**src/rtl/rf_arb_pkg.sv**
```systemverilog
// Shared encodings and small helpers for the register-file read-port arbiter.
// Requester codes are kept in 0..2 because the address mux output is undefined for code 3.
package rf_arb_pkg;

  localparam int AW_DEFAULT = 5;

  localparam logic [1:0] SEL_R0 = 2'd0;
  localparam logic [1:0] SEL_R1 = 2'd1;
  localparam logic [1:0] SEL_R2 = 2'd2;

  typedef enum logic {
    ST_IDLE  = 1'b0,
    ST_ISSUE = 1'b1
  } state_e;

  // (a + b) mod 3 for requester codes; an out-of-range a folds back into 0..2.
  function automatic logic [1:0] mod3_add(input logic [1:0] a, input logic [1:0] b);
    logic [2:0] s;
    s = {1'b0, a} + {1'b0, b};
    if (s >= 3'd3) s = s - 3'd3;
    return s[1:0];
  endfunction

  function automatic logic [2:0] sel_onehot(input logic [1:0] s);
    case (s)
      SEL_R0:  return 3'b001;
      SEL_R1:  return 3'b010;
      SEL_R2:  return 3'b100;
      default: return 3'b000;
    endcase
  endfunction

endpackage

```
**src/rtl/rr_pick3.sv**
```systemverilog
// Combinational three-way round-robin picker.
// The search starts at ptr and walks ptr, ptr+1, ptr+2 (mod 3).
module rr_pick3
  import rf_arb_pkg::*;
(
  input  logic [2:0] eligible,
  input  logic [1:0] ptr,
  output logic       any,
  output logic [1:0] idx,
  output logic [2:0] onehot
);

  logic [1:0] cand;

  always_comb begin
    any  = 1'b0;
    idx  = SEL_R0;
    cand = SEL_R0;
    // Walk the order backwards so the candidate closest to ptr is written last and wins.
    for (int k = 2; k >= 0; k--) begin
      cand = mod3_add(ptr, 2'(k));
      if (eligible[cand]) begin
        any = 1'b1;
        idx = cand;
      end
    end
    onehot = sel_onehot(idx) & {3{any}};
  end

endmodule

```
**src/rtl/rf_port_arbiter.sv**
```systemverilog
// Round-robin arbiter sharing one register-file read port between three requesters.
// It presents a registered address/select with a valid flag and pulses a one-cycle grant on acceptance.
module rf_port_arbiter
  import rf_arb_pkg::*;
#(
  parameter int AW = AW_DEFAULT
) (
  input  logic          clk,
  input  logic          reset,
  input  logic [2:0]    req,
  input  logic [AW-1:0] addr0,
  input  logic [AW-1:0] addr1,
  input  logic [AW-1:0] addr2,
  input  logic          port_ready,
  output logic          port_valid,
  output logic [AW-1:0] port_addr,
  output logic [1:0]    sel,
  output logic [2:0]    gnt
);

  state_e        state_q, state_d;
  logic [1:0]    ptr_q, ptr_d;
  logic [1:0]    sel_q, sel_d;
  logic [AW-1:0] addr_q, addr_d;

  logic [2:0]    sel_oh;
  logic [2:0]    eligible;
  logic          fire;
  logic          pick_any;
  logic [1:0]    pick_idx;
  logic [2:0]    pick_oh;
  logic [AW-1:0] pick_addr;
  logic [AW-1:0] addr_arr [3];
  logic [AW-1:0] addr_masked [3];

  assign sel_oh   = sel_onehot(sel_q);
  assign fire     = (state_q == ST_ISSUE) && port_ready;
  // The requester being served this cycle is excluded so it cannot win twice in a row.
  assign eligible = (state_q == ST_ISSUE) ? (req & ~sel_oh) : req;

  rr_pick3 u_pick (
    .eligible (eligible),
    .ptr      (ptr_q),
    .any      (pick_any),
    .idx      (pick_idx),
    .onehot   (pick_oh)
  );

  assign addr_arr[0] = addr0;
  assign addr_arr[1] = addr1;
  assign addr_arr[2] = addr2;

  // Address capture mux in AND-OR form, steered by the picker's winner.
  for (genvar gi = 0; gi < 3; gi++) begin : g_addr_mux
    assign addr_masked[gi] = addr_arr[gi] & {AW{pick_oh[gi]}};
  end
  assign pick_addr = addr_masked[0] | addr_masked[1] | addr_masked[2];

  always_comb begin
    state_d = state_q;
    ptr_d   = ptr_q;
    sel_d   = sel_q;
    addr_d  = addr_q;
    case (state_q)
      ST_IDLE: begin
        if (pick_any) begin
          state_d = ST_ISSUE;
          sel_d   = pick_idx;
          addr_d  = pick_addr;
        end
      end
      ST_ISSUE: begin
        if (port_ready) begin
          ptr_d = mod3_add(sel_q, 2'd1);
          if (pick_any) begin
            sel_d  = pick_idx;
            addr_d = pick_addr;
          end else begin
            state_d = ST_IDLE;
          end
        end
      end
      default: state_d = ST_IDLE;
    endcase
  end

  always_ff @(posedge clk) begin
    if (reset) begin
      state_q <= ST_IDLE;
      ptr_q   <= SEL_R0;
      sel_q   <= SEL_R0;
      addr_q  <= '0;
    end else begin
      state_q <= state_d;
      ptr_q   <= ptr_d;
      sel_q   <= sel_d;
      addr_q  <= addr_d;
    end
  end

  // A grant in a reset cycle would acknowledge a request that reset discards.
  assign gnt        = (fire && !reset) ? sel_oh : 3'b000;
  assign port_valid = (state_q == ST_ISSUE);
  assign sel        = sel_q;
  assign port_addr  = addr_q;

endmodule

```
**config.mk**
```make
export PLATFORM = asap7
export DESIGN_NAME = rf_port_arbiter
export DESIGN_NICKNAME = d
export VERILOG_FILES = /design/src/rtl/rf_arb_pkg.sv /design/src/rtl/rr_pick3.sv /design/src/rtl/rf_port_arbiter.sv
export SDC_FILE = /design/constraint.sdc
export NUM_CORES = 1
export LEC_CHECK = 0
export ABC_AREA = 1
export BUFFER_PORTS_ARGS = -buffer_cell BUFx3_ASAP7_75t_R
export CAP_MARGIN = 20
export CORE_MARGIN = 0.75
export CORE_UTILIZATION = 51
export CORNER = BC
export CTS_BUF_LIST = BUFx16f_ASAP7_75t_R
export DETAILED_ROUTE_END_ITERATION = 16
export GPL_ROUTABILITY_DRIVEN = 0
export MAX_ROUTING_LAYER = M5
export PLACE_DENSITY = 0.9
export SLEW_MARGIN = 10
export SYNTH_ARGS = -nofsm -noshare
export SYNTH_HDL_FRONTEND = slang
export SYNTH_HIERARCHICAL = 1
export SYNTH_MINIMUM_KEEP_SIZE = 0
export SYNTH_SLANG_ARGS = --single-unit
```
**constraint.sdc**
```tcl
# times in ps, capacitances in fF
create_clock -name clk -period 310 [get_ports clk]
set_input_delay 15.5 -clock clk [delete_from_list [all_inputs] [get_ports clk]]
set_output_delay 15.5 -clock clk [all_outputs]
set_load 2 [all_outputs]
```
**asap7_excerpts/config.mk**
```make
# Excerpt of asap7/config.mk
# The design's config.mk overrides what is set with ?=.
export DONT_USE_CELLS          = *x1p*_ASAP7* *xp*_ASAP7*
export DONT_USE_CELLS          += SDF* ICG*
export PLACE_DENSITY ?= 0.60
export MIN_ROUTING_LAYER       ?= M2
export MIN_CLK_ROUTING_LAYER   ?= M4
export MAX_ROUTING_LAYER       ?= M7
```
**asap7_excerpts/tech.lef**
```lef
# Excerpt of asap7/lef/asap7_tech_1x_201209.lef
LAYER M1
  TYPE ROUTING ;
  DIRECTION VERTICAL ;
  PITCH 0.036 ;
  WIDTH 0.018 ;
END M1
LAYER M2
  TYPE ROUTING ;
  DIRECTION HORIZONTAL ;
  WIDTH 0.018 ;
  PITCH 0.045 0.036 ;
END M2
LAYER M3
  TYPE ROUTING ;
  DIRECTION VERTICAL ;
  PITCH 0.036 ;
  WIDTH 0.018 ;
END M3
LAYER M4
  TYPE ROUTING ;
  DIRECTION HORIZONTAL ;
  PITCH 0.048 ;
  WIDTH 0.024 ;
END M4
LAYER M5
  TYPE ROUTING ;
  DIRECTION VERTICAL ;
  PITCH 0.048 ;
  WIDTH 0.024 ;
END M5
LAYER M6
  TYPE ROUTING ;
  DIRECTION HORIZONTAL ;
  PITCH 0.064 ;
  WIDTH 0.032 ;
END M6
LAYER M7
  TYPE ROUTING ;
  DIRECTION VERTICAL ;
  PITCH 0.064 ;
  WIDTH 0.032 ;
  TYPE ROUTING ;
  DIRECTION VERTICAL ;
END M7
# Excerpt of asap7/lef/asap7sc7p5t_28_R_1x_220121a.lef
SITE asap7sc7p5t
  CLASS CORE ;
  SIZE 0.054 BY 0.270 ;
END asap7sc7p5t
```
**asap7_excerpts/setRC.tcl**
```tcl
# Excerpt of asap7/setRC.tcl
# kohm/um and fF/um, for estimates until the routed wires are extracted.
set_layer_rc -layer M2 -resistance 4.62311E-02 -capacitance 1.84542E-01
set_layer_rc -layer M3 -resistance 3.63251E-02 -capacitance 1.53955E-01
set_layer_rc -layer M4 -resistance 2.03083E-02 -capacitance 1.89434E-01
set_layer_rc -layer M5 -resistance 1.93005E-02 -capacitance 1.71593E-01
set_layer_rc -layer M6 -resistance 1.18619E-02 -capacitance 1.76146E-01
set_layer_rc -layer M7 -resistance 1.25311E-02 -capacitance 1.47030E-01
set_wire_rc -signal -resistance 3.23151E-02 -capacitance 1.73323E-01
set_wire_rc -clock -resistance 5.13971E-02 -capacitance 1.44549E-01
```
**asap7_excerpts/cells.lib**
```liberty
/* Excerpt of the cell library that the flow read, with its values unchanged. It holds, for a
   selection of cell families, the type with the most total area after synthesis (run 1). It also
   covers part of the worst setup path after synthesis (run 1). Some of that path's arcs have their
   delay table, with only the index points near the path's slews and loads. All files have the units
   and conditions of the first. Other cells, attributes and tables are omitted. */
/* asap7/lib/NLDM/asap7sc7p5t_AO_RVT_FF_nldm_211120.lib.gz */
library (asap7sc7p5t_AO_RVT_FF_nldm_211120) {
  delay_model : table_lookup;
  capacitive_load_unit (1,ff);
  leakage_power_unit : "1pW";
  time_unit : "1ps";
  voltage_unit : "1V";
  nom_temperature : 0;
  nom_voltage : 0.77;
  operating_conditions (PVT_0P77V_0C) {
    process : 1;
    temperature : 0;
    voltage : 0.77;
  }
  lu_table_template (delay_template_7x7_x1) {
    variable_1 : input_net_transition;
    variable_2 : total_output_net_capacitance;
  }
  cell (AOI21x1_ASAP7_75t_R) {
    area : 0.11664;
    pin (Y) {
      direction : output;
      function : "(!A1 * !B) + (!A2 * !B)";
      timing () {
        related_pin : "A2";
        timing_sense : negative_unate;
        timing_type : combinational;
        cell_fall (delay_template_7x7_x1) {
          index_1 ("10, 20");
          index_2 ("1.44, 2.88");
          values ( \
            "8.51255, 11.4528", \
            "10.0469, 13.3079" \
          );
        }
      }
    }
    pin (A1) {
      direction : input;
      capacitance : 1.23979;
      rise_capacitance : 1.22328;
      fall_capacitance : 1.23979;
    }
    pin (A2) {
      direction : input;
      capacitance : 1.08977;
      rise_capacitance : 1.08884;
      fall_capacitance : 1.08977;
    }
    pin (B) {
      direction : input;
      capacitance : 1.24162;
      rise_capacitance : 1.24162;
      fall_capacitance : 1.23913;
    }
  }
}
/* asap7/lib/NLDM/asap7sc7p5t_INVBUF_RVT_FF_nldm_220122.lib.gz */
library (asap7sc7p5t_INVBUF_RVT_FF_nldm_211120) {
  lu_table_template (delay_template_7x7_x1) {
    variable_1 : input_net_transition;
    variable_2 : total_output_net_capacitance;
  }
  cell (BUFx2_ASAP7_75t_R) {
    area : 0.0729;
    pin (Y) {
      direction : output;
      function : "A";
      timing () {
        related_pin : "A";
        timing_sense : positive_unate;
        timing_type : combinational;
        cell_rise (delay_template_7x7_x1) {
          index_1 ("5, 10, 20");
          index_2 ("1.44, 2.88, 5.76");
          values ( \
            "12.833, 15.1458, 19.2469", \
            "14.375, 16.6819, 20.7855", \
            "17.1077, 19.4002, 23.4934" \
          );
        }
      }
    }
    pin (A) {
      direction : input;
      capacitance : 0.577042;
      rise_capacitance : 0.577042;
      fall_capacitance : 0.576706;
    }
  }
  cell (INVx1_ASAP7_75t_R) {
    area : 0.04374;
    leakage_power () {
      value : 32.6162;
    }
    pin (Y) {
      direction : output;
      function : "!A";
      timing () {
        related_pin : "A";
        timing_sense : negative_unate;
        timing_type : combinational;
        cell_rise (delay_template_7x7_x1) {
          index_1 ("5, 10, 20");
          index_2 ("1.44, 2.88");
          values ( \
            "7.10554, 10.9386", \
            "8.77241, 12.5882", \
            "11.5546, 16.0743" \
          );
        }
      }
    }
    pin (A) {
      direction : input;
      capacitance : 0.683716;
      rise_capacitance : 0.683678;
      fall_capacitance : 0.683716;
    }
  }
}
/* asap7/lib/NLDM/asap7sc7p5t_OA_RVT_FF_nldm_211120.lib.gz */
library (asap7sc7p5t_OA_RVT_FF_nldm_211120) {
  lu_table_template (delay_template_7x7_x1) {
    variable_1 : input_net_transition;
    variable_2 : total_output_net_capacitance;
  }
  cell (OA21x2_ASAP7_75t_R) {
    area : 0.10206;
    pin (Y) {
      direction : output;
      function : "(A1 * B) + (A2 * B)";
      timing () {
        related_pin : "A1";
        timing_sense : positive_unate;
        timing_type : combinational;
        cell_rise (delay_template_7x7_x1) {
          index_1 ("10, 20, 40");
          index_2 ("1.44, 2.88");
          values ( \
            "17.2546, 19.8084", \
            "20.0816, 22.6091", \
            "24.225, 26.8158" \
          );
        }
      }
    }
    pin (A1) {
      direction : input;
      capacitance : 0.618357;
      rise_capacitance : 0.61012;
      fall_capacitance : 0.618357;
    }
    pin (A2) {
      direction : input;
      capacitance : 0.64849;
      rise_capacitance : 0.64849;
      fall_capacitance : 0.648421;
    }
    pin (B) {
      direction : input;
      capacitance : 0.636321;
      rise_capacitance : 0.636321;
      fall_capacitance : 0.629252;
    }
  }
}
/* asap7/lib/NLDM/asap7sc7p5t_SIMPLE_RVT_FF_nldm_211120.lib.gz */
library (asap7sc7p5t_SIMPLE_RVT_FF_nldm_250407) {
  lu_table_template (delay_template_7x7) {
    variable_1 : input_net_transition;
    variable_2 : total_output_net_capacitance;
  }
  cell (NAND2x1_ASAP7_75t_R) {
    area : 0.08748;
    cell_leakage_power : 73.0228;
    leakage_power () {
      value : 73.0228;
    }
    pin (Y) {
      direction : output;
      function : "(!A) + (!B)";
      timing () {
        related_pin : "B";
        timing_sense : negative_unate;
        timing_type : combinational;
        cell_rise (delay_template_7x7) {
          index_1 ("20, 40");
          index_2 ("2.88, 5.76");
          values ( \
            "17.2648, 25.0184", \
            "22.7989, 31.8865" \
          );
        }
      }
    }
    pin (A) {
      direction : input;
      capacitance : 1.07898;
      rise_capacitance : 1.07898;
      fall_capacitance : 1.04531;
    }
    pin (B) {
      direction : input;
      capacitance : 1.08055;
      rise_capacitance : 1.07894;
      fall_capacitance : 1.08055;
    }
  }
  cell (NOR2x1_ASAP7_75t_R) {
    area : 0.08748;
    cell_leakage_power : 45.8729;
    leakage_power () {
      value : 45.8729;
    }
    pin (Y) {
      direction : output;
      function : "(!A * !B)";
    }
    pin (A) {
      direction : input;
      capacitance : 1.08944;
      rise_capacitance : 1.05275;
      fall_capacitance : 1.08944;
    }
    pin (B) {
      direction : input;
      capacitance : 1.10419;
      rise_capacitance : 1.10419;
      fall_capacitance : 1.10223;
    }
  }
  cell (OR2x2_ASAP7_75t_R) {
    area : 0.08748;
    pin (Y) {
      direction : output;
      function : "(A) + (B)";
      timing () {
        related_pin : "A";
        timing_sense : positive_unate;
        timing_type : combinational;
        cell_fall (delay_template_7x7) {
          index_1 ("10, 20, 40, 80");
          index_2 ("1.44, 2.88");
          values ( \
            "17.8061, 20.2612", \
            "20.041, 22.4971", \
            "23.4809, 26.0188", \
            "28.4383, 31.1127" \
          );
        }
      }
    }
    pin (A) {
      direction : input;
      capacitance : 0.574119;
      rise_capacitance : 0.561511;
      fall_capacitance : 0.574119;
    }
    pin (B) {
      direction : input;
      capacitance : 0.572042;
      rise_capacitance : 0.572042;
      fall_capacitance : 0.571471;
    }
  }
}
/* asap7/lib/NLDM/asap7sc7p5t_SEQ_RVT_FF_nldm_220123.lib */
library (asap7sc7p5t_SEQ_RVT_FF_nldm_220123) {
  cell (DFFHQNx1_ASAP7_75t_R) {
    area : 0.2916;
    leakage_power () {
      value : 150.698;
    }
    pin (QN) {
      direction : output;
      function : "IQN";
    }
    pin (CLK) {
      direction : input;
      capacitance : 0.52201;
      rise_capacitance : 0.517449;
      fall_capacitance : 0.52201;
    }
    pin (D) {
      direction : input;
      capacitance : 0.62135;
      rise_capacitance : 0.62135;
      fall_capacitance : 0.619256;
    }
    ff (IQN,IQNN) {
      clocked_on : "CLK";
      next_state : "!D";
    }
  }
}
```
### Word-level counts from Yosys, hierarchy flattened

Cells that the tools add are included.

| operators by class | value |
|---|---|
| add/subtract/negate cells | 7 |
| magnitude comparators | 7 |
| equal/unequal tests | 5 |
| mux-type cells | 29 |
| bitwise logic cells | 9 |
| reduce and logical (&&, ||, !) cells | 6 |

Operators with widths:

| kind | count |
|---|---|
| $mux W2 | 9 |
| $pmux W3 S3 | 2 |
| $and A5 B5 Y5 | 3 |
| $mux W5 | 2 |
| $or A5 B5 Y5 | 2 |
| $pmux W5 S2 | 1 |
| $ge A3 B2 Y1 const B | 3 |
| $lt A2 B3 Y1 const B | 3 |
| $mux W1 | 8 |
| $sub A2 B2 Y2 const B | 4 |
| $add A2 B1 Y3 const B | 2 |
| $and A3 B3 Y3 | 2 |
| $bmux W1 S2 | 3 |
| $mux W3 | 2 |
| $eq A2 B1 Y1 const B | 2 |
| $eq A2 B2 Y1 const B | 2 |
| $logic_not A2 Y1 | 2 |
| $pmux W2 S2 | 1 |
| $add A2 B2 Y3 const B | 1 |
| $not A3 Y3 | 1 |
| $ge A2 B2 Y1 const B | 1 |
| $logic_and A1 B1 Y1 | 2 |
| $ne A2 B2 Y1 const B | 1 |
| $pmux W1 S2 | 1 |
| other kinds (3) | 3 |

| storage, ports and cells | value |
|---|---|
| register bits | 10 |
| bits of input ports | 21 |
| output and inout port bits | 11 |
| logic and storage cells | 67 |

### Logic depth before layout (Yosys ltp)

Gate-level depths: netlist (run 1).

| logic depth | value |
|---|---|
| word-level depth | 19 |
| gate-level depth with buffers | 14 |
| gate-level depth less buffers | 12 |

### By module

The synthesis (run 1) kept the hierarchy.

By module, submodules not included:

| module | times used | cells each | area each (um^2) | seq. area each (um^2) |
|---|---|---|---|---|
| rf_port_arbiter | 1 | 82 | 9.521 | 2.916 |
| rr_pick3 | 1 | 32 | 3.528 | 0.000 |

### Least setup slack after synthesis (run 1)

Ideal clock, no wire load.

| timing path | value |
|---|---|
| kind | register -> register |
| start point | register sel_q[0], in the netlist sel[0] |
| end point | register addr_q[3], in the netlist port_addr[3] |
| setup time | 15.4 ps |
| arrival time | 246.6 ps |
| data required time | 294.6 ps |
| setup slack | 47.9 ps |
| cell stages (with the launch flop) | 15 |
| path buffers | 2 |
| clock period less this slack | 262.1 ps |
| path through | DFFHQNx1 -> INVx1 -> NAND2x1 -> OA21x2 -> INVx1 -> OR2x2 -> OAI21x1 -> AOI21x1 -> INVx1 -> BUFx2 -> BUFx2 -> NAND2x1 -> NAND2x1 -> NOR3x1 -> NOR2x2 |

| on the way | value |
|---|---|
| longest elaborated chain between the ends | 19 |
| elaborated cells between the ends (all ways) | 32 |
| those cells by class | eq/ne (4); mux (18); bitwise (8); reduce/logical (2) |

RTL lines:

| item | line | text |
|---|---|---|
| start: declaration | rf_port_arbiter.sv:23 | `logic [1:0] sel_q, sel_d;` |
| start signal: assignment | rf_port_arbiter.sv:96 | `sel_q <= sel_d;` |
| $eq A2 B2 Y1, or another cell as far along | rf_arb_pkg.sv:25 | `case (s)` |
| $pmux W3 S3 (*) | rf_arb_pkg.sv:25 |  |
| $not A3 Y3 (*) | rf_port_arbiter.sv:39 | `assign eligible = (state_q == ST_ISSUE) ? (req & ~sel_oh) : req;` |
| $and A3 B3 Y3 (*) | rf_port_arbiter.sv:39 |  |
| $mux W3 (*) | rf_port_arbiter.sv:39 |  |
| net eligible[1] | rf_port_arbiter.sv:27 | `logic [2:0] eligible;` |
| $bmux W1 S2 | rr_pick3.sv:22 | `if (eligible[cand]) begin` |
| $mux W1 (not written as such) | rr_pick3.sv:22 |  |
| [3 not listed] | - |  |
| net pick_idx[0] | rf_port_arbiter.sv:30 | `logic [1:0] pick_idx;` |
| [1 not listed] | - |  |
| $pmux W3 S3 (*) | rf_arb_pkg.sv:25 |  |
| $and A3 B3 Y3 (*) | rr_pick3.sv:27 | `onehot = sel_onehot(idx) & {3{any}};` |
| net pick_oh[1] | rf_port_arbiter.sv:31 | `logic [2:0] pick_oh;` |
| $and A5 B5 Y5 (*) | rf_port_arbiter.sv:55 | `assign addr_masked[gi] = addr_arr[gi] & {AW{pick_oh[gi]}};` |
| $or A5 B5 Y5 (*) (2 in series) | rf_port_arbiter.sv:57 | `assign pick_addr = addr_masked[0] \| addr_masked[1] \| addr_masked[2];` |
| $mux W5 (*) | rf_port_arbiter.sv:66, rf_port_arbiter.sv:75 |  |
| $mux W5 | rf_port_arbiter.sv:73 | `if (port_ready) begin` |
| $pmux W5 S2 (*) | rf_port_arbiter.sv:64 | `case (state_q)` |
| end signal: assignment | rf_port_arbiter.sv:97 | `addr_q <= addr_d;` |
| end: declaration | rf_port_arbiter.sv:24 | `logic [AW-1:0] addr_q, addr_d;` |

Mark *: on every way through the listed nets, which the timed path passes. The rest lies on a longest branch. The select of a mux whose other input is x is not followed.
A chain may end at the register's enable or synchronous reset.

### Final worst setup path (run 1)

Same ends and word-level chain as after synthesis.

### The excerpt's cells in the synthesized netlist (run 1)

Cells by type:

| cell type | count | area (um^2) |
|---|---|---|
| DFFHQNx1 | 10 | 2.916 |
| NAND2x1 | 22 | 1.925 |
| NOR2x1 | 10 | 0.875 |
| INVx1 | 16 | 0.700 |
| AOI21x1 | 4 | 0.467 |
| OA21x2 | 3 | 0.306 |
| BUFx2 | 4 | 0.292 |
| OR2x2 | 1 | 0.087 |
| other types (17) | 44 | 5.482 |
| all cells | 114 | 13.049 |

### Cell delays on the worst setup path before layout (run 1)

Ideal clock, no wire load.

| launch | value |
|---|---|
| kind | register -> register |
| clock arrival at the launching flip-flop | 0.0 ps |

Arcs:

| cell type | timing arc | edge in and out | input transition (ps) | load capacitance (fF) | arc delay (ps) | arrival at the output (ps) |
|---|---|---|---|---|---|---|
| DFFHQNx1 | CLK to QN | rise to rise | 0.0 | 4.06 | 44.7 | 44.7 |
| INVx1 | A to Y | rise to fall | 32.5 | 3.08 | 17.6 | 62.4 |
| NAND2x1 | B to Y | fall to rise | 22.1 | 3.99 | 20.9 | 83.3 |
| OA21x2 | A1 to Y | rise to rise | 32.7 | 2.62 | 24.8 | 108.1 |
| INVx1 | A to Y | rise to fall | 12.7 | 3.77 | 14.3 | 122.3 |
| OR2x2 | A to Y | fall to fall | 20.8 | 1.22 | 19.8 | 142.1 |
| OAI21x1 | A1 to Y | fall to rise | 7.7 | 1.09 | 9.4 | 151.5 |
| AOI21x1 | A2 to Y | rise to fall | 13.5 | 1.76 | 9.7 | 161.3 |
| INVx1 | A to Y | fall to rise | 15.3 | 1.82 | 11.3 | 172.6 |
| BUFx2 | A to Y | rise to rise | 14.7 | 0.58 | 14.3 | 186.9 |
| BUFx2 | A to Y | rise to rise | 5.4 | 5.39 | 18.8 | 205.7 |
| NAND2x1 | B to Y | rise to fall | 18.9 | 1.05 | 8.5 | 214.2 |
| NAND2x1 | A to Y | fall to rise | 10.8 | 1.44 | 11.7 | 225.9 |
| NOR3x1 | A to Y | rise to fall | 14.4 | 2.22 | 13.2 | 239.0 |
| NOR2x2 | B to Y | fall to rise | 19.6 | 0.62 | 7.6 | 246.6 |

| end of the path | value |
|---|---|
| arrival time | 246.6 ps |
| data required time | 294.6 ps |
| setup slack | 47.9 ps |

==> results.md, run 1 <==
- The flow ran to the end, and the final reports show no timing, DRC or antenna violations.
- The Yosys step of the flow raised 33 warnings.
- For this run, the post-layout net count is 165.
- The worst min-delay path class is in2reg.
- After synthesis, the cell types taking the most area are DFFHQNx1_ASAP7_75t_R, NAND2x1_ASAP7_75t_R, NOR2x1_ASAP7_75t_R, NOR3x1_ASAP7_75t_R, INVx1_ASAP7_75t_R.
- The final max-slew violation count came to 0.
- The buffer depth of the longest clock path is 2.
- For this run, design rule violations remaining after detail routing come to 0.
- From synthesis to final layout, the design area changed by 31.73%.
- Clock-pin slew was measured on the worst setup and hold paths at 6 ps.
- At the pin with the least slew margin, the transition time is 104.2 ps.
- Summed over all nets, the half-perimeter wirelength after detailed placement is 207.6 um.
- The highest metal layer carrying signal wires in the routed design is M5.
- CTS saw 10 sinks.
- OpenSTA, run right after detailed placement, puts the worst setup slack at 50.91 ps.
- The aggregate global routing overflow is 0.
- The final clock skew is 0.8182 ps.
- The startpoint type of the worst setup path is a register.
- The synthesized net count is 135.
- Dividing the detail-routed wire length by the instance count gives 1.427 um.
- Counting the buffers created by CTS gives 3.
- Along the worst path, the maximum fanout reaches 7.
- The area of combinational cells with multiple inputs is 8.602 um^2.
- At the later pin of the worst-skew pair, clock insertion delay measures 27 ps.
- During placement, the flow inserted port buffers numbering 31.
- The flip-flop and latch count after synthesis is 10.
- The number of antenna cells inserted is 0.
- Dividing the detail-routed via count by the number of cells gives 5.556.
- The clock root buffer master is BUFx16f_ASAP7_75t_R.
- In this run the count of I/O pins placed on the die edge is 32.
- The sequential area share after synthesis is 22.35%.
- The post-detailed-placement cell area is 16.23 um^2.
- Setup repair after global routing left no endpoint under its margin.
- The number of vias in the routed layout is 989.
- The die area is 43.01 um^2.
- The number of global-route vias before repair came to 1029.
- In this run the remaining antenna-violating nets after routing total 0.
- Counting every instance in the synthesized netlist gives 114.
- The wire length of the first global-routing pass is 425 um.
- The top cell types in the final layout, fill and taps aside, are BUFx3_ASAP7_75t_R, NAND2x1_ASAP7_75t_R, INVx1_ASAP7_75t_R.
- The worst relative slew slack is 67.44%.
- The hold-fix buffer count after cts is 0.
- The total of fill cells in the finished design is 118.
- Global routing used 10.50% of the available tracks.
- The wire length on M2 is 85 um.
- The overall routed net length is 254 um.
- For this run, the leading register cell type out of synthesis is DFFHQNx1_ASAP7_75t_R.
- The violation count after the first detailed-route iteration is 6.
- The library cell contributing the largest single delay on the critical path is DFFHQNx1_ASAP7_75t_R.
- The most common cell after layout, fill and taps aside is BUFx3_ASAP7_75t_R.
- Entering global routing, the biggest net connects 15 pins.
- The post-cts resize count is 0.
- Post-CTS timing repair inserted 0 buffers for setup.
- The final cycle utilization of the critical path is 83.51%.
- The width of the die is 6.558 um.
- Setup slack on the critical path of the routed design comes to 51.12 ps.
- The worst vdd rail ir drop is 6.952 mV.
- The average cell area after synthesis is 0.1145 um^2.
- The region available for standard cell placement spans 24.41 um^2.
- In this run the static leakage power is 11.04 nW.
- Setup violations remaining at the end of the flow were counted as 0.
- The max-cap violation count is 0.
- Adding up every negative setup slack in the final design gives 0 ps.
- The most prevalent standard cell on the critical path is NOR2x2_ASAP7_75t_R.
- Before antenna repair, the detailed router went through 2 iterations.
- For this configuration, the core starts out at a cell density of 53.46%.
- The proportion of synthesized flip-flops having asynchronous set or reset is 0%.
- The stage delay of the slowest cell on the critical path is 47 ps.
- The critical path goes through INVx1 > NAND2x1 > OA21x2 > INVx1 > NOR2x2 > NOR2x1 > INVx2 > OAI21x1 > NOR2x2 > AND2x2 > NOR3x1 > NOR2x2.
- The worst setup path is captured at a register.
- The floorplan step set the die height to 6.558 um.
- The M3 wirelength from detailed routing is 136 um.
- The mapped cell area is 13.05 um^2.
- Summed over all nets, wire length on M4 after detailed routing comes to 12 um.
- By startpoint and endpoint, the worst setup path is classified as reg2reg.
- The post-layout minimum cycle time is 258.9 ps.
- Power spread over the standard cell area amounts to 16150 nW/um^2.
- Registers take 2.916 um^2.
- Once layout is done, the placed cells without fillers occupy 17.19 um^2.
- The final count of hold timing violations was 0.
- Of the cells placed in the final design, the portion with a size suffix greater than 1 is 38.73%.
- The proportion of netlist area held by the largest area contributor is 22.35%.
- The TritonCTS clock tree is done.
- Counting distinct cell types in the post-synthesis netlist gives 25.
- For the worst setup path, the data required time is 325 ps.
- The placement row count is 18.
- The maximum frequency from static timing analysis is 3.863 GHz.
- In this run the number of H-tree levels came out at 1.
- The data arrival time of the critical path is 274 ps.
- The synthesized design spends more area on one cell type than any other, namely DFFHQNx1_ASAP7_75t_R.
[metal layers]
layer | global-route usage, % | vias up
M1 | - | 406
M2 | 14.97 | 510
M3 | 17.84 | 46
M4 | 2.196 | 27
M5 | 4.037 | 0
M6 | - | 0
M7 | - | -
[where the power goes]
part           internal [mW]  switching [mW]  total [mW]
combinational         0.0432          0.0580       0.101
clock                 0.0879          0.0230       0.111
sequential            0.0594         0.00609      0.0655
total                  0.190          0.0871       0.278
[final timing paths]
| kind | start | endpoint | slack [ps] | depth (start not counted) |
|---|---|---|---|---|
| worst max-delay path | sel[0] | port_addr[3] | 51 | 12 |
| worst min-delay path | reset | port_addr[2] | 12 | 3 |
| worst max register to register | sel[0] | port_addr[3] | 51 | 12 |
| worst min register to register | ptr_q[1] | ptr_q[1] | 36 | 1 |
[layout make-up]
class                           count  area share, %
Timing Repair Buffer               31          15.78
Tap cell                           36          6.107
Inverter                           19          5.513
Clock buffer                        3          5.598
Sequential cell                    10          16.96
Multi-Input combinational cell     79          50.04
[synthesized netlist by cell type (3+ instances only)]
library cell	number
DFFHQNx1_ASAP7_75t_R	10
INVx1_ASAP7_75t_R	16
AO21x1_ASAP7_75t_R	6
OAI21x1_ASAP7_75t_R	6
OA21x2_ASAP7_75t_R	3
NOR2x1_ASAP7_75t_R	10
AND2x2_ASAP7_75t_R	6
NOR2x2_ASAP7_75t_R	4
NOR3x1_ASAP7_75t_R	5
BUFx2_ASAP7_75t_R	4
NAND3x1_ASAP7_75t_R	3
AOI21x1_ASAP7_75t_R	4
NAND2x1_ASAP7_75t_R	22
[metrics by stage]
step | utilization, % | hold slack [ps] | instances | power (mW)
2_1_floorplan | - | 22.64 | 114 | 0.1480
3_5_place_dp | 66.49 | 35.67 | 175 | 0.1664
5_1_grt | 70.43 | 12.63 | 178 | 0.2850
3_3_place_gp | 66.49 | 34.71 | 175 | 0.1647
6_report | 70.43 | 12.46 | 178 | 0.2775
4_1_cts | 70.43 | 12.01 | 178 | 0.2783
[worst max-delay path, delay by kind of cell, from the launching register on]
family                 cells  cell delay, ps
DFF                        1              47
AOI/OAI and AO/OA          2              50
buffers and inverters      3              38
and+or+nand+nor            7             109
[sequential cells by signal, summed over array words and instances (netlist names)]
register and flops:
port_valid 1, sel 2, ptr_q 2, port_addr 5
[cells by family after synthesis]
logic type / synth area share (%)
compound gates: 18.32
xor+xnor: 1.341
buf+inv: 11.73
flops: 22.35
simple gates: 46.26
Note: power is estimated with default switching activity, not from simulation.
==> run 2: changes to the inputs <==
==> constraint.sdc (replaced) <==
# times in ps, capacitances in fF
create_clock -name clk -period 260 [get_ports clk]
set_input_delay 13 -clock clk [delete_from_list [all_inputs] [get_ports clk]]
set_output_delay 13 -clock clk [all_outputs]
set_load 2 [all_outputs]
==> results.md, run 2 (synthesized netlist as in run 1, its figures left out) <==
- The floorplan step defined a die boundary enclosing 43.01 um^2.
- After routing, the total negative slack on setup checks comes to 0 ps.
- The clock latency of the later-clocked register in the worst-skew pair is 28 ps.
- The final count of hold timing violations is 0.
- The maximum fanout count along the critical path is 7.
- The initial cell density of the core is 53.46%.
- The proportion of layout cells with a drive suffix above 1 is 41.38%.
- The worst relative slew slack is 68.16%.
- The number of antenna diodes in the final layout is 0.
- The violation count after the first detailed-route iteration is 11.
- Dividing the detail-routed wire length by the instance count gives 1.271 um.
- STA puts the critical path data required time at 276 ps.
- The power density of the placed cells is 19390 nW/um^2.
- The clock sink count is 10.
- The global-route total usage across every layer is 9.817%.
- The fraction of power consumed by sequential logic is 22.8%.
- The slew at the pin closest to its max-slew limit is 101.9 ps.
- Leaving out fill and tap cells, the most frequent cell in the layout is BUFx3_ASAP7_75t_R.
- Per report_power, the combinational group accounts for 36.1% of the total.
- The max-cap violation count is 0.
- The post-route antenna net violation count is 0.
- The worst setup path is captured at a register.
- After layout, the worst path uses 95.78% of the clock period.
- The clock root buffer master is BUFx16f_ASAP7_75t_R.
- The placement row count is 18.
- The analysis attributes to net switching a power of 0.1078 mW.
- The signed area change from the synthesized netlist to the final layout is 33.74%.
- The post-layout minimum cycle time is 249.0 ps.
- Setup repair after global routing left no endpoint under its margin.
- The worst min-delay path class is in2reg.
- Detailed routing inserted a total of 976 vias.
- By startpoint and endpoint, the worst setup path is classified as reg2reg.
- CTS built an H-tree with a depth of 1.
- Between clock sinks in the finished design, the worst skew comes to 0.9922 ps.
- The total area inside the core boundary comes to 24.41 um^2.
- In the routed design, unresolved DRC markers number 0.
- Counting cells, the worst reg-to-reg path comes to 11.
- The die boundary height is 6.558 um.
- The buffer depth of the longest clock path is 2.
- The worst hold path cell count is 3.
- Summed over all layers, the global routing overflow is 0.
- Setup violations remaining at the end of the flow were counted as 0.
- The maximum frequency from static timing analysis is 4.016 GHz.
- The number of flip-flops in the largest register is 5.
- In this run switching power makes up 31.87% of total power.
- The share of total power dissipated in the clock network is 41.0%.
- Counting the buffers created by CTS gives 3.
- TritonCTS built the clock tree.
- For this design the static power due to leakage is 11.35 nW.
- The average vias per placed instance is 5.392.
- The first global-routing pass estimated 413 um of wire.
- For this design the top-level I/O count stands at 32.
- After clock tree synthesis, the clock-pin slew on the worst setup and hold paths is 6 ps.
- The number of global-route vias before repair is 1067.
- The total design power is 0.3384 mW.
- For this design, the CTS-stage hold fixing added 0 buffers.
- The maximum number of pins on one net before global-route repair is 15.
- The final max-slew violation count is 0.
- Wires add up to 230 um.
- The run finished with clean final reports.
- The width of the die is 6.558 um.
- The number of buffer cells added on primary ports is 31.
- The wire-length estimate of the detail-placed layout is 195.8 um.
- The worst-case IR drop observed on VDD is 9.175 mV.
- The library cells used most frequently in the layout, excluding fill and tap cells, are BUFx3_ASAP7_75t_R, NAND2x1_ASAP7_75t_R, INVx1_ASAP7_75t_R.
- At the end of the flow, the number of nets in the layout was 167.
- The data arrival time of the critical path is 266 ps.
- The internal portion of the total power is 0.2305 mW.
- The startpoint type of the worst setup path is a register.
- The first detailed-routing pass took 2 iterations.
-- run 2: worst paths after layout --
path,from,to,slack (ps)
min,reset,port_addr[0],10
min reg2reg,ptr_q[1],ptr_q[1],35
max,sel[0],port_addr[3],11
max reg2reg,sel[0],port_addr[3],11
-- run 2: metrics by stage --
| step | utilization [%] | cells | hold WS, ps | instance area, um^2 | setup WS (ps) |
|---|---|---|---|---|---|
| floorplan | - | 114 | 20.14 | 13.06 | 1.218 |
| global placement | 67.26 | 177 | 34.45 | 16.42 | 14.85 |
| detailed placement | 67.26 | 177 | 35.18 | 16.42 | 9.365 |
| CTS | 71.45 | 181 | 9.112 | 17.44 | 10.06 |
| global route | 71.51 | 181 | 9.802 | 17.45 | 1.215 |
| finish | 71.51 | 181 | 9.744 | 17.45 | 10.97 |
-- run 2: area by class of cell --
class                           instances  area (um^2)
Clock buffer                            3       0.9623
Sequential cell                        10        2.931
Multi-Input combinational cell         79        8.602
Clock inverter                          1      0.05832
Tap cell                               36        1.050
Fill cell                             114        6.955
Inverter                               19       0.9623
Timing Repair Buffer                   33        2.887
-- run 2: power groups by stage --
stage                     Combinational [mW]  Clock [mW]  Sequential (mW)
after floorplan                       0.0988           0           0.0780
after global placement                 0.121           0           0.0778
after detailed placement               0.122           0           0.0781
after CTS                              0.123       0.140           0.0771
after global routing                   0.128       0.142           0.0779
final                                  0.122       0.139           0.0773
-- run 2: what timing repair did --
item | in CTS | in global routing
setup buffers | 0 | 0
gates resized for setup | 0 | 1
setup endpoints to repair | 0 | 2
-- run 2: per-layer routing --
metal	wire (um)	vias to the layer above	GRT usage, %
M7	0	-	-
M6	0	0	-
M5	19	0	3.934
M4	13	29	2.894
M3	116	53	15.16
M2	80	482	14.92
M1	-	412	-
-- run 2: worst max-delay path, cell delays in order (launching register included) --
cell	delay (ps)
DFFHQNx2_ASAP7_75t_R	49
NAND2x1_ASAP7_75t_R	22
OA21x2_ASAP7_75t_R	28
NAND3x1_ASAP7_75t_R	12
NAND2x1_ASAP7_75t_R	17
NOR2x1_ASAP7_75t_R	10
AOI21x1_ASAP7_75t_R	11
OAI21x1_ASAP7_75t_R	25
NOR2x2_ASAP7_75t_R	18
AND2x2_ASAP7_75t_R	19
NOR3x1_ASAP7_75t_R	15
NOR2x2_ASAP7_75t_R	9
==> run 3: changes to the inputs <==
--- a/config.mk
+++ b/config.mk
@@ -15,7 +15,8 @@
 export DETAILED_ROUTE_END_ITERATION = 16
 export GPL_ROUTABILITY_DRIVEN = 0
 export MAX_ROUTING_LAYER = M5
-export PLACE_DENSITY = 0.9
+export PLACE_DENSITY_LB_ADDON = 0.2
+export REMOVE_ABC_BUFFERS = 1
 export SLEW_MARGIN = 10
 export SYNTH_ARGS = -nofsm -noshare
 export SYNTH_HDL_FRONTEND = slang
==> results.md, run 3 (synthesized netlist as in run 1, its figures left out) <==
- The tightest hold path in the finished design has a slack of 8.872 ps.
- The largest delay contributor family on the critical path is simple AND/OR/NAND/NOR gates.
- In this run the number of H-tree levels came out at 1.
- The post-detailed-placement cell area is 16.49 um^2.
- Global routing finished with a remaining overflow of 0.
- In the routed layout, each cell is associated on average with a via count of 5.236.
- The most common cell after layout, fill and taps aside is BUFx3_ASAP7_75t_R.
- The worst vdd rail ir drop is 9.308 mV.
- The clock slew seen by the registers of the worst setup and hold paths is 7 ps.
- Setup repair after global routing left no endpoint under its margin.
- For the worst-skew pair, the clock arrives at the later sink with an insertion delay of 28 ps.
- Buffers added to address setup during post-CTS repair amount to 0.
- The worst hold path begins at reset.
- The final instance area is 17.51 um^2.
- Net switching is 31.63% of the power.
- Global routing used 14.14% of the available M2 tracks.
- The maximum frequency from static timing analysis is 4.183 GHz.
- The clock root buffer master is BUFx16f_ASAP7_75t_R.
- The depth of the critical timing path with buffers and inverters included is 13.
- The cell-internal power is 0.2313 mW.
- TritonCTS built the clock tree.
- Entering global routing, the biggest net connects 15 pins.
- The number of flip-flops in the largest register is 5.
- Detailed routing placed a total of 12 um of wire on M4.
- The setup slack after placement is 17.65 ps.
- The routing layer with the top usage in global route is M2.
- The final clock skew is 1.274 ps.
- The reg-to-reg critical path endpoint is port_addr[3].
- After detailed routing, the wire length on M2 is 81 um.
- The number of buffers and inverters on the critical path is 4.
- The final count of hold timing violations is 0.
- In this run, post-CTS repair resized a total of 0 instances.
- The initial cell density of the core is 53.46%.
- The startpoint type of the worst setup path is a register.
- From synthesis to final layout, the design area changed by 34.19%.
- The number of buffer cells added on primary ports is 31.
- Headroom to the max-slew limit came out at 68.15%.
- For this run, design rule violations remaining after detail routing come to 0.
- Per report_power, the combinational group accounts for 36.3% of the total.
- The category of the worst setup path capture point is a register.
- The violation count after the first detailed-route iteration is 18.
- The critical path is of the reg2reg type.
- Summing all multi-input logic gate instances after layout gives 8.602 um^2.
- The tree built by TritonCTS fans out to 10 sinks.
- In this run the static leakage power is 11.37 nW.
- The run finished with clean final reports.
- The final critical path takes up 91.94% of the cycle.
- The maximum fanout count along the critical path is 4.
- The total of fill cells in the finished design is 143.
- The most numerous cell type found on the critical path is NAND2x1_ASAP7_75t_R.
- The floorplan step set the die height to 6.558 um.
- Before antenna repair, the detailed router went through 2 iterations.
- Sequential cells burn 22.6% of the power.
- For this run, the total global-route usage over all layers was measured as 9.344%.
- Clock tree synthesis inserted a total of 3 buffers.
- The worst min-delay path class is in2reg.
- The worst hold path cell count is 3.
- For this design, the CTS-stage hold fixing added 0 buffers.
- After layout, the worst setup slack is 20.95 ps.
- The floorplan step defined a die boundary enclosing 43.01 um^2.
- After detailed routing, the average wire length per cell comes to 1.187 um.
- The clock passes through at most 2 buffers.
- Data arrives at the worst endpoint at 257 ps.
- The top cell types in the final layout, fill and taps aside, are BUFx3_ASAP7_75t_R, NAND2x1_ASAP7_75t_R, INVx1_ASAP7_75t_R.
- The sequential cells in the finished layout cover a total of 2.916 um^2.
- The wire-length estimate of the detail-placed layout is 185 um.
- Max-cap violations in this run came to 0.
- The worst register-to-register path begins at sel[0].
- The net total in the final layout is 168.
- At the pin with the least slew margin, the transition time is 101.9 ps.
- The proportion of layout cells with a drive suffix above 1 is 40.41%.
- The overall routed net length is 216 um.
- The M4 track utilization from global routing is 3.194%.
- The width of the die is 6.558 um.
- The worst register-to-register path has a setup slack of 21 ps.
- Dividing total power by cell area gives a power density of 19320 nW/um^2.
- The fraction of M3 tracks used by global routing is 13.48%.
- The number of primary I/O pins is 32.
- The share of total power dissipated in the clock network is 41.1%.
- The number of vias in the routed layout is 953.
- The core region is 24.41 um^2.
- The initialized floorplan defines 18 standard-cell rows.
- The post-route antenna net violation count is 0.
- Among all stages on the critical path, the largest delay is contributed by DFFHQNx1_ASAP7_75t_R.
- The stage delay of the slowest cell on the critical path is 46 ps.
- The final max-slew violation count was 0.
- Traced cell by cell, the critical path runs through INVx1 > NAND2x1 > OA21x2 > INVx1 > NOR2x2 > NOR2x1 > INVx2 > OAI21x1 > BUFx3 > NAND2x1 > NAND2x1 > NOR3x1 > NOR2x2.
- The hold path endpoint is port_addr[0].
- The number of cells on the worst reg-to-reg path is 13.
- The switching component of the power is 0.1070 mW.
- The post-layout minimum cycle time is 239.1 ps.
- The M3 wirelength from detailed routing is 100 um.
- The wire length of the first global-routing pass is 380 um.
- The number of global-route vias before repair came to 991.
- Setup violations remaining at the end of the flow were counted as 0.
- The repair_antennas step left the layout with diodes totalling 0.
- The setup TNS is 0 ps.
- The data required time of the critical path is 278 ps.
==> run 3: cell count changes in the layout (fill, tap and decap cells not counted), sizes merged <==
cell,before,now
BUF,36,37
==> run 3: layout make-up <==
type / instances / share of cell area, %
multi-input cells: 79 / 49.13
clock inverters: 1 / 0.3331
repair buffers: 34 / 16.99
inverters: 19 / 5.412
clock buffers: 3 / 5.495
flip-flops and latches: 10 / 16.65
well taps: 36 / 5.995
==> run 3: how the worst max path moves through the flow <==
stage / from / to / slack, ps
floorplan: sel[1] / port_addr[3] / 9
global placement: sel[0] / port_addr[3] / 22
detailed placement: sel[0] / port_addr[3] / 18
CTS: sel[0] / port_addr[3] / 19
global route: sel[0] / port_addr[3] / 8
finish: sel[0] / port_addr[3] / 21
==> run 3: stage by stage <==
step,power [mW],util (%),std cells
after CTS,0.3403,71.74,182
after floorplan,0.1695,-,108
after detailed placement,0.2013,67.56,178
final,0.3382,71.74,182
after global routing,0.3484,71.74,182
after global placement,0.2002,67.56,178
==> run 3: power groups by stage <==
stage	registers [mW]	clock network (mW)	logic, mW
2_1_floorplan	0.0778	0	0.0917
3_3_place_gp	0.0775	0	0.123
5_1_grt	0.0772	0.142	0.129
3_5_place_dp	0.0776	0	0.124
6_report	0.0766	0.139	0.123
4_1_cts	0.0767	0.140	0.124
==> run 3: worst reg2reg max path, stage by stage, from the launching register on <==
cell,delay (ps)
DFFHQNx1_ASAP7_75t_R,46
INVx1_ASAP7_75t_R,16
NAND2x1_ASAP7_75t_R,10
OA21x2_ASAP7_75t_R,21
INVx1_ASAP7_75t_R,16
NOR2x2_ASAP7_75t_R,14
NOR2x1_ASAP7_75t_R,14
INVx2_ASAP7_75t_R,7
OAI21x1_ASAP7_75t_R,20
BUFx3_ASAP7_75t_R,23
NAND2x1_ASAP7_75t_R,8
NAND2x1_ASAP7_75t_R,10
NOR3x1_ASAP7_75t_R,14
NOR2x2_ASAP7_75t_R,9
==> run 3: metal layers <==
layer	vias to the layer above	part of all wire (%)
M1	412	-
M3	41	46
M7	-	0
M5	0	9.7
M6	0	0
M2	478	38
M4	22	5.6
